<file path="src/rtl/stump_fetch_unit_pkg.sv">
// Shared definitions for the Stump fetch stage: FSM state encoding, opcodes,
// branch condition codes, flag bit positions and the branch offset extender.
package stump_fetch_unit_pkg;

    // Control FSM states; 2'b11 is unused and treated as illegal.
    typedef enum logic [1:0] {
        FETCH   = 2'b00,
        EXECUTE = 2'b01,
        MEMORY  = 2'b10
    } state_e;

    // Major opcodes held in ir[15:13].
    localparam logic [2:0] OP_LDST = 3'b011;
    localparam logic [2:0] OP_BCC  = 3'b111;

    // Branch condition field ir[11:8].
    typedef enum logic [3:0] {
        COND_AL = 4'h0, COND_NV = 4'h1, COND_HI = 4'h2, COND_LS = 4'h3,
        COND_CC = 4'h4, COND_CS = 4'h5, COND_NE = 4'h6, COND_EQ = 4'h7,
        COND_VC = 4'h8, COND_VS = 4'h9, COND_PL = 4'hA, COND_MI = 4'hB,
        COND_GE = 4'hC, COND_LT = 4'hD, COND_GT = 4'hE, COND_LE = 4'hF
    } cond_e;

    // Bit positions of the flags inside cc = {N,Z,V,C}.
    localparam int FLAG_N = 3;
    localparam int FLAG_Z = 2;
    localparam int FLAG_V = 1;
    localparam int FLAG_C = 0;

    // Sign-extend an 8-bit branch offset to the 16-bit address width.
    function automatic logic [15:0] sext8(input logic [7:0] value);
        return {{8{value[7]}}, value};
    endfunction

endpackage

</file>
<file path="src/rtl/stump_fetch_unit_if.sv">
// Instruction fetch bus between the fetch unit (master) and memory (slave).
interface stump_fetch_unit_if;

    logic        fetch_en;
    logic [15:0] fetch_addr;
    logic [15:0] mem_rdata;

    modport master (output fetch_en, output fetch_addr, input mem_rdata);
    modport slave  (input fetch_en, input fetch_addr, output mem_rdata);

endinterface

</file>
<file path="src/rtl/stump_fetch_unit_cond_eval.sv">
// Stump branch condition evaluator: decides whether a Bcc condition holds
// for the current {N,Z,V,C} flags. Purely combinational.
module stump_cond_eval
    import stump_fetch_unit_pkg::*;
(
    input  logic [3:0] cond,
    input  logic [3:0] cc,
    output logic       true
);

    logic n, z, v, c;

    assign n = cc[FLAG_N];
    assign z = cc[FLAG_Z];
    assign v = cc[FLAG_V];
    assign c = cc[FLAG_C];

    // Condition table lookup.
    always_comb begin
        // NOTE: assigning a default before the case keeps every path driven, so no latch is inferred.
        true = 1'b0;
        case (cond_e'(cond))
            COND_AL: true = 1'b1;
            COND_NV: true = 1'b0;
            COND_HI: true = !c && !z;
            COND_LS: true = c || z;
            COND_CC: true = !c;
            COND_CS: true = c;
            COND_NE: true = !z;
            COND_EQ: true = z;
            COND_VC: true = !v;
            COND_VS: true = v;
            COND_PL: true = !n;
            COND_MI: true = n;
            COND_GE: true = (n == v);
            COND_LT: true = (n != v);
            COND_GT: true = !z && (n == v);
            COND_LE: true = z || (n != v);
            default: true = 1'b0;
        endcase
    end

endmodule

</file>
<file path="src/rtl/stump_fetch_unit.sv">
// Stump fetch stage: owns pc and ir, issues instruction reads in FETCH and
// resolves Bcc branches in EXECUTE. Sequencing belongs to the control FSM.
module stump_fetch_unit
    import stump_fetch_unit_pkg::*;
#(
    parameter logic [15:0] RESET_PC = 16'h0000
) (
    input  logic                      clk,
    input  logic                      rst,
    input  logic [1:0]                state,
    input  logic [3:0]                cc,
    input  logic                      pc_wr_en,
    input  logic [15:0]               pc_wr_data,
    stump_fetch_unit_if.master        bus,
    output logic [15:0]               ir,
    output logic [15:0]               pc,
    output logic                      branch_taken,
    output logic [15:0]               branch_target
);

    logic        cond_true;
    logic        is_bcc;
    logic [15:0] pc_next;

    stump_cond_eval u_cond_eval (
        .cond (ir[11:8]),
        .cc   (cc),
        .true (cond_true)
    );

    assign bus.fetch_en   = (state == FETCH);
    assign bus.fetch_addr = pc;

    // pc has already been incremented past the Bcc when EXECUTE runs.
    assign is_bcc        = (ir[15:13] == OP_BCC);
    assign branch_taken  = (state == EXECUTE) && is_bcc && cond_true;
    assign branch_target = pc + sext8(ir[7:0]);

    // Next-PC priority mux: increment in FETCH, branch over PC write in EXECUTE.
    always_comb begin
        pc_next = pc;
        case (state)
            FETCH:   pc_next = pc + 16'd1;
            EXECUTE: begin
                if (branch_taken) begin
                    pc_next = branch_target;
                end else if (pc_wr_en) begin
                    pc_next = pc_wr_data;
                end
            end
            MEMORY:  begin
                if (pc_wr_en) begin
                    pc_next = pc_wr_data;
                end
            end
            default: pc_next = pc;
        endcase
    end

    // pc and ir registers with asynchronous reset; ir loads only in FETCH.
    always_ff @(posedge clk or posedge rst) begin
        if (rst) begin
            pc <= RESET_PC;
            ir <= 16'h0000;
        end else begin
            // NOTE: non-blocking assignments so every register samples pre-edge values.
            pc <= pc_next;
            if (state == FETCH) begin
                ir <= bus.mem_rdata;
            end
        end
    end

endmodule

</file>
<file path="src/flat_wrapper.sv">
// flat-port wrapper written by rule: the top's interface ports become plain ports
module stump_fetch_unit_flat import stump_fetch_unit_pkg::*;
#(
    parameter logic [15:0] RESET_PC = 16'h0000
)
  (clk, rst, state, cc, pc_wr_en, pc_wr_data, ir, pc, branch_taken, branch_target, bus_fetch_en, bus_fetch_addr, bus_mem_rdata);
  stump_fetch_unit_if bus_i ();
  input  logic clk;
  input  logic rst;
  input  logic [1:0] state;
  input  logic [3:0] cc;
  input  logic pc_wr_en;
  input  logic [15:0] pc_wr_data;
  output logic [15:0] ir;
  output logic [15:0] pc;
  output logic branch_taken;
  output logic [15:0] branch_target;
  output wire logic [$bits(bus_i.fetch_en)-1:0] bus_fetch_en;
  output wire logic [$bits(bus_i.fetch_addr)-1:0] bus_fetch_addr;
  input wire logic [$bits(bus_i.mem_rdata)-1:0] bus_mem_rdata;
  assign bus_fetch_en = bus_i.fetch_en;
  assign bus_fetch_addr = bus_i.fetch_addr;
  assign bus_i.mem_rdata = bus_mem_rdata;
  stump_fetch_unit #(.RESET_PC(RESET_PC)) u_core (.clk(clk), .rst(rst), .state(state), .cc(cc), .pc_wr_en(pc_wr_en), .pc_wr_data(pc_wr_data), .bus(bus_i), .ir(ir), .pc(pc), .branch_taken(branch_taken), .branch_target(branch_target));
endmodule
</file>
<file path="config.mk">
export PLATFORM = asap7
export DESIGN_NAME = stump_fetch_unit_flat
export DESIGN_NICKNAME = d
export VERILOG_FILES = /design/src/rtl/stump_fetch_unit_pkg.sv /design/src/rtl/stump_fetch_unit_if.sv /design/src/rtl/stump_fetch_unit_cond_eval.sv /design/src/rtl/stump_fetch_unit.sv /design/src/flat_wrapper.sv
export SDC_FILE = /design/constraint.sdc
export NUM_CORES = 1
export LEC_CHECK = 0
export BUFFER_PORTS_ARGS = -buffer_cell BUFx4_ASAP7_75t_R
export CORE_AREA = 0.8 0.8 12.5 9.2
export CORNER = WC
export DETAILED_ROUTE_END_ITERATION = 16
export DIE_AREA = 0 0 13.3 10
export GPL_ROUTABILITY_DRIVEN = 0
export MAX_ROUTING_LAYER = M5
export PLACE_DENSITY = 0.89
export REMOVE_ABC_BUFFERS = 1
export SYNTH_ARGS = -nofsm -noshare
export SYNTH_HDL_FRONTEND = slang
export SYNTH_HIERARCHICAL = 1
export SYNTH_MINIMUM_KEEP_SIZE = 0
export SYNTH_SLANG_ARGS = --single-unit
</file>
<file path="constraint.sdc">
# times in ps, capacitances in fF
create_clock -name clk -period 810 [get_ports clk]
set_input_delay 0 -clock clk [delete_from_list [all_inputs] [get_ports clk]]
set_output_delay 0 -clock clk [all_outputs]
set_load 2 [all_outputs]
</file>
<file path="asap7_excerpts/config.mk">
# Excerpt of asap7/config.mk
# The design's config.mk overrides what is set with ?=.
export DONT_USE_CELLS          = *x1p*_ASAP7* *xp*_ASAP7*
export DONT_USE_CELLS          += SDF* ICG*
export MIN_ROUTING_LAYER       ?= M2
export MIN_CLK_ROUTING_LAYER   ?= M4
export MAX_ROUTING_LAYER       ?= M7
</file>
<file path="asap7_excerpts/tech.lef">
# Excerpt of asap7/lef/asap7_tech_1x_201209.lef
LAYER M1
  TYPE ROUTING ;
  DIRECTION VERTICAL ;
  PITCH 0.036 ;
  WIDTH 0.018 ;
END M1
LAYER M2
  TYPE ROUTING ;
  DIRECTION HORIZONTAL ;
  WIDTH 0.018 ;
  PITCH 0.045 0.036 ;
END M2
LAYER M3
  TYPE ROUTING ;
  DIRECTION VERTICAL ;
  PITCH 0.036 ;
  WIDTH 0.018 ;
END M3
LAYER M4
  TYPE ROUTING ;
  DIRECTION HORIZONTAL ;
  PITCH 0.048 ;
  WIDTH 0.024 ;
END M4
LAYER M5
  TYPE ROUTING ;
  DIRECTION VERTICAL ;
  PITCH 0.048 ;
  WIDTH 0.024 ;
END M5
LAYER M6
  TYPE ROUTING ;
  DIRECTION HORIZONTAL ;
  PITCH 0.064 ;
  WIDTH 0.032 ;
END M6
LAYER M7
  TYPE ROUTING ;
  DIRECTION VERTICAL ;
  PITCH 0.064 ;
  WIDTH 0.032 ;
  TYPE ROUTING ;
  DIRECTION VERTICAL ;
END M7
# Excerpt of asap7/lef/asap7sc7p5t_28_R_1x_220121a.lef
SITE asap7sc7p5t
  CLASS CORE ;
  SIZE 0.054 BY 0.270 ;
END asap7sc7p5t
</file>
<file path="asap7_excerpts/setRC.tcl">
# Excerpt of asap7/setRC.tcl
# kohm/um and fF/um, for estimates until the routed wires are extracted.
set_layer_rc -layer M2 -resistance 4.62311E-02 -capacitance 1.84542E-01
set_layer_rc -layer M3 -resistance 3.63251E-02 -capacitance 1.53955E-01
set_layer_rc -layer M4 -resistance 2.03083E-02 -capacitance 1.89434E-01
set_layer_rc -layer M5 -resistance 1.93005E-02 -capacitance 1.71593E-01
set_layer_rc -layer M6 -resistance 1.18619E-02 -capacitance 1.76146E-01
set_layer_rc -layer M7 -resistance 1.25311E-02 -capacitance 1.47030E-01
set_wire_rc -signal -resistance 3.23151E-02 -capacitance 1.73323E-01
set_wire_rc -clock -resistance 5.13971E-02 -capacitance 1.44549E-01
</file>
<file path="asap7_excerpts/cells.lib">
/* An excerpt, not the whole library; the values are those that the flow read. Cells: for some kinds
   of gate, the type with the most instances after synthesis. Some cells of the worst setup path
   after layout are included. Some of that path's arcs have their delay table, with only the index
   points near the path's slews and loads. Of an arc's conditions, only those that set its delay on
   the path are kept. All files have the units and conditions of the first. Everything else is left
   out. */
/* asap7/lib/NLDM/asap7sc7p5t_AO_RVT_SS_nldm_211120.lib.gz */
library (asap7sc7p5t_AO_RVT_SS_nldm_211120) {
  delay_model : table_lookup;
  capacitive_load_unit (1,ff);
  leakage_power_unit : "1pW";
  time_unit : "1ps";
  voltage_unit : "1V";
  nom_temperature : 100;
  nom_voltage : 0.63;
  operating_conditions (PVT_0P63V_100C) {
    process : 1;
    temperature : 100;
    voltage : 0.63;
  }
  lu_table_template (delay_template_7x7_x1) {
    variable_1 : input_net_transition;
    variable_2 : total_output_net_capacitance;
  }
  cell (AO221x1_ASAP7_75t_R) {
    area : 0.1458;
    pin (Y) {
      direction : output;
      function : "(A1 * A2) + (B1 * B2) + (C)";
      max_capacitance : 46.08;
      timing () {
        related_pin : "A2";
        timing_sense : positive_unate;
        timing_type : combinational;
        when : "(A1 * !B1 * !B2 * !C)";
        cell_rise (delay_template_7x7_x1) {
          index_1 ("160, 320");
          index_2 ("0.72, 1.44");
          values ( \
            "70.3133, 76.5214", \
            "91.7054, 98.4429" \
          );
        }
      }
    }
    pin (A1) {
      direction : input;
      capacitance : 0.437155;
      rise_capacitance : 0.434319;
      fall_capacitance : 0.437155;
    }
    pin (A2) {
      direction : input;
      capacitance : 0.404668;
      rise_capacitance : 0.403759;
      fall_capacitance : 0.404668;
    }
    pin (B1) {
      direction : input;
      capacitance : 0.483656;
      rise_capacitance : 0.483545;
      fall_capacitance : 0.483656;
    }
    pin (B2) {
      direction : input;
      capacitance : 0.451061;
      rise_capacitance : 0.451061;
      fall_capacitance : 0.44697;
    }
    pin (C) {
      direction : input;
      capacitance : 0.447895;
      rise_capacitance : 0.443705;
      fall_capacitance : 0.447895;
    }
  }
}
/* asap7/lib/NLDM/asap7sc7p5t_INVBUF_RVT_SS_nldm_220122.lib.gz */
library (asap7sc7p5t_INVBUF_RVT_SS_nldm_211120) {
  lu_table_template (delay_template_7x7_x1) {
    variable_1 : input_net_transition;
    variable_2 : total_output_net_capacitance;
  }
  cell (BUFx2_ASAP7_75t_R) {
    area : 0.0729;
    leakage_power () {
      value : 1885.9;
    }
    pin (Y) {
      direction : output;
      function : "A";
      max_capacitance : 92.16;
    }
    pin (A) {
      direction : input;
      capacitance : 0.5065;
      rise_capacitance : 0.5065;
      fall_capacitance : 0.506375;
    }
  }
  cell (INVx1_ASAP7_75t_R) {
    area : 0.04374;
    leakage_power () {
      value : 707.158;
    }
    pin (Y) {
      direction : output;
      function : "!A";
      max_capacitance : 46.08;
      timing () {
        related_pin : "A";
        timing_sense : negative_unate;
        timing_type : combinational;
        cell_rise (delay_template_7x7_x1) {
          index_1 ("20, 40, 80");
          index_2 ("2.88, 5.76, 11.52, 23.04");
          values ( \
            "29.3156, 47.7034, 84.4857, 158.116", \
            "36.9058, 55.3468, 92.0173, 165.379", \
            "49.924, 70.5385, 107.323, 180.453" \
          );
        }
      }
    }
    pin (A) {
      direction : input;
      capacitance : 0.578766;
      rise_capacitance : 0.578766;
      fall_capacitance : 0.578112;
    }
  }
}
/* asap7/lib/NLDM/asap7sc7p5t_OA_RVT_SS_nldm_211120.lib.gz */
library (asap7sc7p5t_OA_RVT_SS_nldm_211120) {
  lu_table_template (delay_template_7x7_x1) {
    variable_1 : input_net_transition;
    variable_2 : total_output_net_capacitance;
  }
  cell (OA21x2_ASAP7_75t_R) {
    area : 0.10206;
    leakage_power () {
      value : 2495.68;
    }
    pin (Y) {
      direction : output;
      function : "(A1 * B) + (A2 * B)";
      max_capacitance : 92.16;
      timing () {
        related_pin : "A2";
        timing_sense : positive_unate;
        timing_type : combinational;
        cell_rise (delay_template_7x7_x1) {
          index_1 ("20, 40");
          index_2 ("1.44, 2.88, 5.76");
          values ( \
            "34.4244, 40.1702, 50.2731", \
            "40.7443, 46.4653, 56.5357" \
          );
        }
      }
    }
    pin (A1) {
      direction : input;
      capacitance : 0.513005;
      rise_capacitance : 0.508331;
      fall_capacitance : 0.513005;
    }
    pin (A2) {
      direction : input;
      capacitance : 0.542924;
      rise_capacitance : 0.542924;
      fall_capacitance : 0.542145;
    }
    pin (B) {
      direction : input;
      capacitance : 0.531608;
      rise_capacitance : 0.531608;
      fall_capacitance : 0.525547;
    }
  }
  cell (OA22x2_ASAP7_75t_R) {
    area : 0.1458;
    pin (Y) {
      direction : output;
      function : "(A1 * B1) + (A1 * B2) + (A2 * B1) + (A2 * B2)";
      max_capacitance : 92.16;
      timing () {
        related_pin : "A2";
        timing_sense : positive_unate;
        timing_type : combinational;
        when : "(!A1 * B1 * !B2)";
        cell_rise (delay_template_7x7_x1) {
          index_1 ("10, 20, 40");
          index_2 ("1.44, 2.88, 5.76");
          values ( \
            "32.5131, 38.3, 48.4798", \
            "35.5877, 41.3911, 51.5095", \
            "42.2757, 48.0093, 58.0751" \
          );
        }
      }
    }
    pin (A1) {
      direction : input;
      capacitance : 0.505509;
      rise_capacitance : 0.501384;
      fall_capacitance : 0.505509;
    }
    pin (A2) {
      direction : input;
      capacitance : 0.543659;
      rise_capacitance : 0.543593;
      fall_capacitance : 0.543659;
    }
    pin (B1) {
      direction : input;
      capacitance : 0.46075;
      rise_capacitance : 0.46075;
      fall_capacitance : 0.460359;
    }
    pin (B2) {
      direction : input;
      capacitance : 0.51334;
      rise_capacitance : 0.51334;
      fall_capacitance : 0.508141;
    }
  }
}
/* asap7/lib/NLDM/asap7sc7p5t_SEQ_RVT_SS_nldm_220123.lib */
library (asap7sc7p5t_SEQ_RVT_SS_nldm_220123) {
  lu_table_template (delay_template_7x7) {
    variable_1 : input_net_transition;
    variable_2 : total_output_net_capacitance;
  }
  cell (DFFASRHQNx1_ASAP7_75t_R) {
    area : 0.37908;
    pin (QN) {
      direction : output;
      function : "IQN";
      max_capacitance : 46.08;
      timing () {
        related_pin : "CLK";
        timing_sense : non_unate;
        timing_type : rising_edge;
        cell_fall (delay_template_7x7) {
          index_1 ("10, 20, 40, 80");
          index_2 ("0.72, 1.44");
          values ( \
            "82.1774, 91.5516", \
            "85.879, 95.2297", \
            "92.7843, 102.134", \
            "103.8, 113.186" \
          );
        }
      }
    }
    pin (CLK) {
      direction : input;
      capacitance : 0.433982;
      rise_capacitance : 0.433982;
      fall_capacitance : 0.433396;
    }
    pin (D) {
      direction : input;
      capacitance : 0.527811;
      rise_capacitance : 0.527811;
      fall_capacitance : 0.521693;
    }
    pin (RESETN) {
      direction : input;
      capacitance : 0.704025;
      rise_capacitance : 0.704025;
      fall_capacitance : 0.701066;
    }
    pin (SETN) {
      direction : input;
      capacitance : 1.02641;
      rise_capacitance : 1.02641;
      fall_capacitance : 1.0259;
    }
    ff (IQN,IQNN) {
      clear : "!SETN";
      clocked_on : "CLK";
      next_state : "!D";
      preset : "!RESETN";
    }
  }
}
/* asap7/lib/NLDM/asap7sc7p5t_SIMPLE_RVT_SS_nldm_211120.lib.gz */
library (asap7sc7p5t_SIMPLE_RVT_SS_nldm_211120) {
  lu_table_template (delay_template_7x7_x1) {
    variable_1 : input_net_transition;
    variable_2 : total_output_net_capacitance;
  }
  cell (NAND2x1_ASAP7_75t_R) {
    area : 0.08748;
    pin (Y) {
      direction : output;
      function : "(!A) + (!B)";
      max_capacitance : 46.08;
      timing () {
        related_pin : "A";
        timing_sense : negative_unate;
        timing_type : combinational;
        cell_rise (delay_template_7x7_x1) {
          index_1 ("20, 40");
          index_2 ("0.72, 1.44");
          values ( \
            "20.3222, 25.1208", \
            "27.0473, 32.5429" \
          );
        }
      }
    }
    pin (A) {
      direction : input;
      capacitance : 0.924899;
      rise_capacitance : 0.924899;
      fall_capacitance : 0.89242;
    }
    pin (B) {
      direction : input;
      capacitance : 0.924444;
      rise_capacitance : 0.924352;
      fall_capacitance : 0.924444;
    }
  }
  cell (OR3x1_ASAP7_75t_R) {
    area : 0.08748;
    leakage_power () {
      value : 1201.74;
    }
    pin (Y) {
      direction : output;
      function : "(A) + (B) + (C)";
      max_capacitance : 46.08;
    }
    pin (A) {
      direction : input;
      capacitance : 0.549179;
      rise_capacitance : 0.549179;
      fall_capacitance : 0.548439;
    }
    pin (B) {
      direction : input;
      capacitance : 0.510903;
      rise_capacitance : 0.504309;
      fall_capacitance : 0.510903;
    }
    pin (C) {
      direction : input;
      capacitance : 0.511424;
      rise_capacitance : 0.50249;
      fall_capacitance : 0.511424;
    }
  }
  cell (OR4x1_ASAP7_75t_R) {
    area : 0.10206;
    pin (Y) {
      direction : output;
      function : "(A) + (B) + (C) + (D)";
      max_capacitance : 46.08;
      timing () {
        related_pin : "D";
        timing_sense : positive_unate;
        timing_type : combinational;
        cell_fall (delay_template_7x7_x1) {
          index_1 ("10, 20, 40");
          index_2 ("1.44, 2.88, 5.76");
          values ( \
            "64.2198, 74.318, 91.0416", \
            "66.0229, 76.118, 92.8381", \
            "69.2171, 79.3043, 96.0238" \
          );
        }
      }
    }
    pin (A) {
      direction : input;
      capacitance : 0.553988;
      rise_capacitance : 0.553988;
      fall_capacitance : 0.55117;
    }
    pin (B) {
      direction : input;
      capacitance : 0.50988;
      rise_capacitance : 0.503481;
      fall_capacitance : 0.50988;
    }
    pin (C) {
      direction : input;
      capacitance : 0.505853;
      rise_capacitance : 0.497947;
      fall_capacitance : 0.505853;
    }
    pin (D) {
      direction : input;
      capacitance : 0.524946;
      rise_capacitance : 0.515291;
      fall_capacitance : 0.524946;
    }
  }
}
</file>
* After elaboration in Yosys (flattened, before gate mapping) *
Index checks and enable logic that the tools add are counted.

storage, ports and cells
  flip-flop bits (word level) = 32
  output and inout port bits = 66

cells by class
  add/subtract/negate cells = 2
  eq/ne operators = 20
  multiplexer cells = 4
  reductions and logical operators = 13

operator list
  cell                     count
  $pmux W16 S3             1
  $eq A4 B4 Y1 const B     8
  $mux W16                 2
  $add A16 B1 Y16 const B  1
  $add A16 B16 Y16         1
  $eq A4 B3 Y1 const B     4
  $pmux W1 S16             1
  $eq A4 B2 Y1 const B     2
  $eq A4 B1 Y1 const B     1
  $logic_and A1 B1 Y1      4
  $logic_not A1 Y1         4
  $logic_not A4 Y1         1
  $eq A3 B3 Y1 const B     1
  $reduce_bool A3 Y1       1
  $eq A2 B1 Y1 const B     1
  $eq A2 B2 Y1 const B     1
  $logic_not A2 Y1         1
  $logic_or A1 B1 Y1       2
  $eq A1 B1 Y1             1
  $ne A1 B1 Y1             1

* Longest topological paths before layout *
  word-level depth = 6
  mapped depth = 15
  depth with buffers taken out = 12

* Modules after synthesis *
The synthesis kept the hierarchy.

by module, submodules not included
  module            instances  cells each  area an instance (µm²)
  stump_fetch_unit  1          400         48.478
  stump_cond_eval   1          24          2.522

* Worst setup path after synthesis *
OpenSTA, ideal clock, no wires.

  kind = register -> register
  start point = reg u_core.ir[10]
  end point = reg u_core.pc[7] (netlist: u_core/bus.fetch_addr[7])
  library setup time = 34.4 ps
  data arrival time = 625.3 ps
  data required time = 775.6 ps
  setup slack = 150.4 ps
  cell stages (with the launch flop) = 15
  buffers on the path = 3
  period minus slack after synthesis = 659.6 ps
  cell sequence = DFFASRHQNx1 > INVx1 > BUFx6f > NAND3x1 > OA211x2 > NAND2x1 > AO32x1 > BUFx3 > INVx1 > OR4x1 > OR3x1 > INVx1 > BUFx2 > AO221x1 > OA21x2

on the way
  cells in the longest elaborated chain, start to end = 5
  elaborated cells on any way between the ends = 20
  classes of those cells = eq/ne (15); mux (3); reduce/logical (2)

RTL lines
  element                                     RTL line                          RTL
  from (decl)                                 stump_fetch_unit.sv:15            output logic [15:0] ir,
  from (signal assigned)                      stump_fetch_unit.sv:69            ir <= bus.mem_rdata;
  $eq A4 B4 Y1, or another cell as far along  stump_fetch_unit_cond_eval.sv:22  case (cond_e'(cond))
  $pmux W1 S16 *                              stump_fetch_unit_cond_eval.sv:22
  named net u_core.cond_true                  stump_fetch_unit.sv:21            logic cond_true;
  $logic_and A1 B1 Y1 *                       stump_fetch_unit.sv:36            assign branch_taken = (state == EXECUTE) && is_bcc && cond_true;
  named net branch_taken                      flat_wrapper.sv:16                output logic branch_taken;
  $mux W16 *                                  stump_fetch_unit.sv:45            if (branch_taken) begin
  $pmux W16 S3 *                              stump_fetch_unit.sv:42            case (state)
  to (signal assigned)                        stump_fetch_unit.sv:67            pc <= pc_next;
  to (decl)                                   stump_fetch_unit.sv:16            output logic [15:0] pc,

Mark *: on every way through the listed nets, which the timed path passes. The rest lies on a longest branch.
A chain may end at the register's enable or synchronous reset.

* Final worst setup path *
  start point = reg u_core.ir[9]
  end point = reg u_core.pc[1] (netlist: u_core/bus.fetch_addr[1])

on the way
  cells in the longest elaborated chain, start to end = 5
  elaborated cells on any way between the ends = 20
  classes of those cells = eq/ne (15); mux (3); reduce/logical (2)

RTL lines
  element                                     RTL line
  $eq A4 B4 Y1, or another cell as far along  stump_fetch_unit_cond_eval.sv:22
  $pmux W1 S16 *                              stump_fetch_unit_cond_eval.sv:22
  named net u_core.cond_true                  stump_fetch_unit.sv:21
  $logic_and A1 B1 Y1 *                       stump_fetch_unit.sv:36
  $mux W16 *                                  stump_fetch_unit.sv:45
  $pmux W16 S3 *                              stump_fetch_unit.sv:42

Marks and branches as above.

* Use of the excerpt's cells after synthesis *
cells by type
  cell type         count  area of all instances (µm²)
  BUFx2             44     3.208
  INVx1             44     1.925
  OR3x1             38     3.324
  OA21x2            35     3.572
  DFFASRHQNx1       32     12.131
  NAND2x1           12     1.050
  AO221x1           11     1.604
  OR4x1             8      0.816
  OA22x2            5      0.729
  other types (36)  195    22.643
  all cells         424    51.001

* Cell delays on the worst setup path of the routed design *
Loads are pin plus wire capacitance. Wire resistance can move a delay away from a plain table lookup.

start of the path
  kind = register -> register
  launch clock arrival = 79.1 ps

arcs
  cell type    pins     edge in and out  wire delay to the input (ps)  slew at the input (ps)  load (fF)  cell delay (ps)
  DFFASRHQNx1  CLK->QN  rise->fall       0.0                           32.8                    0.79       91.2
  INVx1        A->Y     fall->rise       0.1                           35.2                    5.12       49.1
  INVx1        A->Y     rise->fall       0.8                           81.4                    3.14       45.8
  OR3x1        A->Y     fall->fall       0.2                           50.7                    1.02       53.6
  NAND2x1      A->Y     fall->rise       0.1                           23.1                    0.58       20.4
  AO32x1       B2->Y    rise->rise       0.0                           20.9                    0.62       35.9
  INVx1        A->Y     rise->fall       0.0                           20.0                    0.63       12.8
  OR4x1        D->Y     fall->fall       0.0                           11.9                    2.40       71.1
  OR3x1        C->Y     fall->fall       0.3                           40.7                    4.43       72.6
  INVx1        A->Y     fall->rise       0.3                           58.3                    12.58      104.2
  AO221x1      A2->Y    rise->rise       3.6                           194.0                   1.36       80.4
  OA21x2       A2->Y    rise->rise       0.1                           35.9                    0.85       37.1
  OA22x2       A2->Y    rise->rise       0.1                           19.4                    0.87       33.1

end of the path
  data arrival time = 792.1 ps
  data required time = 861.5 ps
  setup slack = 69.4 ps

==> run metrics <==
Initial Utilization=0.5224; die area=approximately 130 um2; Pre-antenna DRT Iters=4; wl on M2=438 um; pin count of the biggest net entering global routing=33; max-slew violation count=0; Cell Rows=31; I/O pin cnt=~110; CP endpoint kind=flop; synth warn=34; Post-route DRC=0; M4 wire len=178 um; Synth area leaders=DFFASRHQNx1 (24%), XNOR2x2 (7.9%), OA21x2 (7.0%); setup bufs post-CTS=0; vias in the first global route=around 4300; Seq/Total Area, Yosys=0.2379; fin util=0.6483; Synth top area share=0.2379; VDD IR max=971.6 uV; CTS tree=done; Final nets=578; count of input and output buffers=about 110; vias post-DR=4511; Routed WL=1.261 mm; Main synth FF type=DFFASRHQNx1; htree depth=2; Post-Syn Instances=424; Hold Vio Cnt, Final=0; Clock Path Buffers=2; area leader, netlist=DFFASRHQNx1; global-route wire length before repair=around 2 mm; DR WL/cell=2.105 um; Core ar.=97.63 um2; P_leak=677.9 nW; distinct cell type count after synthesis=45; WL M3=602 um; commonest non-fill, non-tap cells in the layout=BUFx4 (111), INVx1 (43), OR3x1 (38), OA21x2 (35), AO21x1 (35); diodes inserted=0; Pwr per Cell Area=4016 mW/mm2; Worst-Skew Late Latency=~79 ps; Worst Tran Pin Value=273.1 ps; FF+latch count, synth=32; unrepaired setup endpoints after global routing=false; Total GRT Usage=0.1502; Max Freq=1350 MHz; total grt overflow=0; share of layout cells above drive strength 1=0.5102; synthesized cell area=51.00 um2; height of the die=10 um; Worst EP required=861 ps; Max transition margin=0.1464; clk sinks=32; crit-path max FO=15; Setup TNS=0 ps; setup violators final=0; Starting DRT DRC Count=120; Root Driver=BUFx4; commonest non-fill, non-tap cell in the layout=BUFx4; Final Cycle Share=0.9143; die width=13.30 um; Tmin final=740.6 ps; antenna-violating nets left=0; ys async rst share=1.000; Hold Path Class=input pin to flop; Crit Path Category=flop to flop; P&R area growth vs syn=24.10%; clock-pin slew on the worst setup and hold paths=between 30 and 40 ps; status=finished, final reports clean; Detail Placement HPWL=approximately 930 um; Post-Route Skew=4.483 ps; CP arrival=approximately 790 ps; CTS Buf Count=5; Startpoint Class=flop; Syn Area/Cell=~0.12 um2; Via density=7.531; MaxCap Viol Count=0
-- state kept, by name, summed over array words and instances, names as in the netlist --
register and count:
u_core/bus.fetch_addr 16, u_core/ir 16
-- per-layer routing --
metal / track usage / share of wire
M7: - / 0
M6: - / 0
M4: 0.03514 / 0.14
M3: 0.2342 / 0.48
M5: 0.02289 / 0.033
M2: 0.2680 / 0.35
-- cells by family (layout without fill, tap and decap cells) --
logic type      count (synthesis)  after routing  synth area share
simple gates                  133            133            0.2461
compound gates                121            121            0.2702
buf+inv                        96            178            0.1178
xor+xnor                       35             35            0.1103
flops                          32             32            0.2379
fa+ha+maj                       6              6           0.01687
other cells                     1             32         0.0008576
-- cell usage after synthesis (2+ instances only) --
cell type and number:
OA211x2 11, BUFx2 44, AND4x1 4, OA22x2 5, AND3x1 7, BUFx3 3, AND2x2 27, AOI21x1 3
XNOR2x2 25, NOR2x1 7, AOI22x1 3, OR3x1 38, MAJx2 5, BUFx6f 3, OAI21x1 5, AOI221x1 3
AO32x1 4, OR4x2 2, AO22x1 2, INVx1 44, OR2x2 12, XOR2x2 9, OR5x1 6, OA21x2 35
DFFASRHQNx1 32, NAND2x1 12, NAND3x1 4, OR4x1 8, AO21x1 35, AO221x1 11
-- final timing paths --
path / end / slack (ps) / startpoint / cells past startpoint
worst max-delay path: u_core/bus.fetch_addr[1]$_DFFE_PP0P_ / 69 / u_core/ir[9]$_DFFE_PP0P_ / 12
worst min-delay path: u_core/bus.fetch_addr[1]$_DFFE_PP0P_ / 4 / pc_wr_data[1] / 3
worst max register to register: u_core/bus.fetch_addr[1]$_DFFE_PP0P_ / 69 / u_core/ir[9]$_DFFE_PP0P_ / 12
worst min register to register: u_core/ir[12]$_DFFE_PP0P_ / 106 / u_core/ir[12]$_DFFE_PP0P_ / 2
max in group asynchronous: u_core/bus.fetch_addr[10]$_DFFE_PP0P_ / 749 / rst / 3
min in group asynchronous: u_core/ir[12]$_DFFE_PP0P_ / 8 / rst / 3
-- final cells by class --
class | instances | area, um2
tie cells | 32 | 1.400
repair buffers | 125 | 12.20
multi-input cells | 295 | 32.82
clock inverters | 1 | 0.07290
flip-flops and latches | 32 | 12.13
inverters | 45 | 1.997
fillers | 482 | 34.34
well taps | 62 | 1.808
clock buffers | 7 | 0.8602
-- worst max-delay path, cell delays in order (launching register included) --
cell         delay, ps
DFFASRHQNx1         91
INVx1               49
INVx1               46
OR3x1               54
NAND2x1             20
AO32x1              36
INVx1               13
OR4x1               71
OR3x1               73
INVx1              104
AO221x1             80
OA21x2              37
OA22x2              33
-- through the flow --
| step | cell area (um2) | setup slack, ps | instances | hold slack, ps | total power (W) |
|---|---|---|---|---|---|
| 3_3_place_gp | 61.05 | 116.0 | 573 | 76.12 | 0.0002215 |
| 4_1_cts | 63.29 | 81.38 | 599 | 3.394 | 0.0002535 |
| 3_5_place_dp | 61.05 | 87.62 | 573 | 78.53 | 0.0002233 |
| 6_report | 63.29 | 69.38 | 599 | 4.073 | 0.0002542 |
| 5_1_grt | 63.29 | 47.45 | 599 | 1.798 | 0.0002628 |
| 2_1_floorplan | 48.33 | 133.3 | 404 | 40.27 | 0.0001656 |
-- power by group --
group | leakage, nW | switching [W] | internal [W]
clock | 15.9 | 0.0000134 | 0.0000156
sequential | 79.7 | 0.0000152 | 0.0000404
combinational | 582 | 0.0000720 | 0.0000970
total | 678 | 0.000101 | 0.000153
-- repair_timing --
action	CTS	global route
gates resized for setup	0	0
hold buffers	18	0
endpoints found under the hold margin	49	0
(Power assumes the default switching activity.)
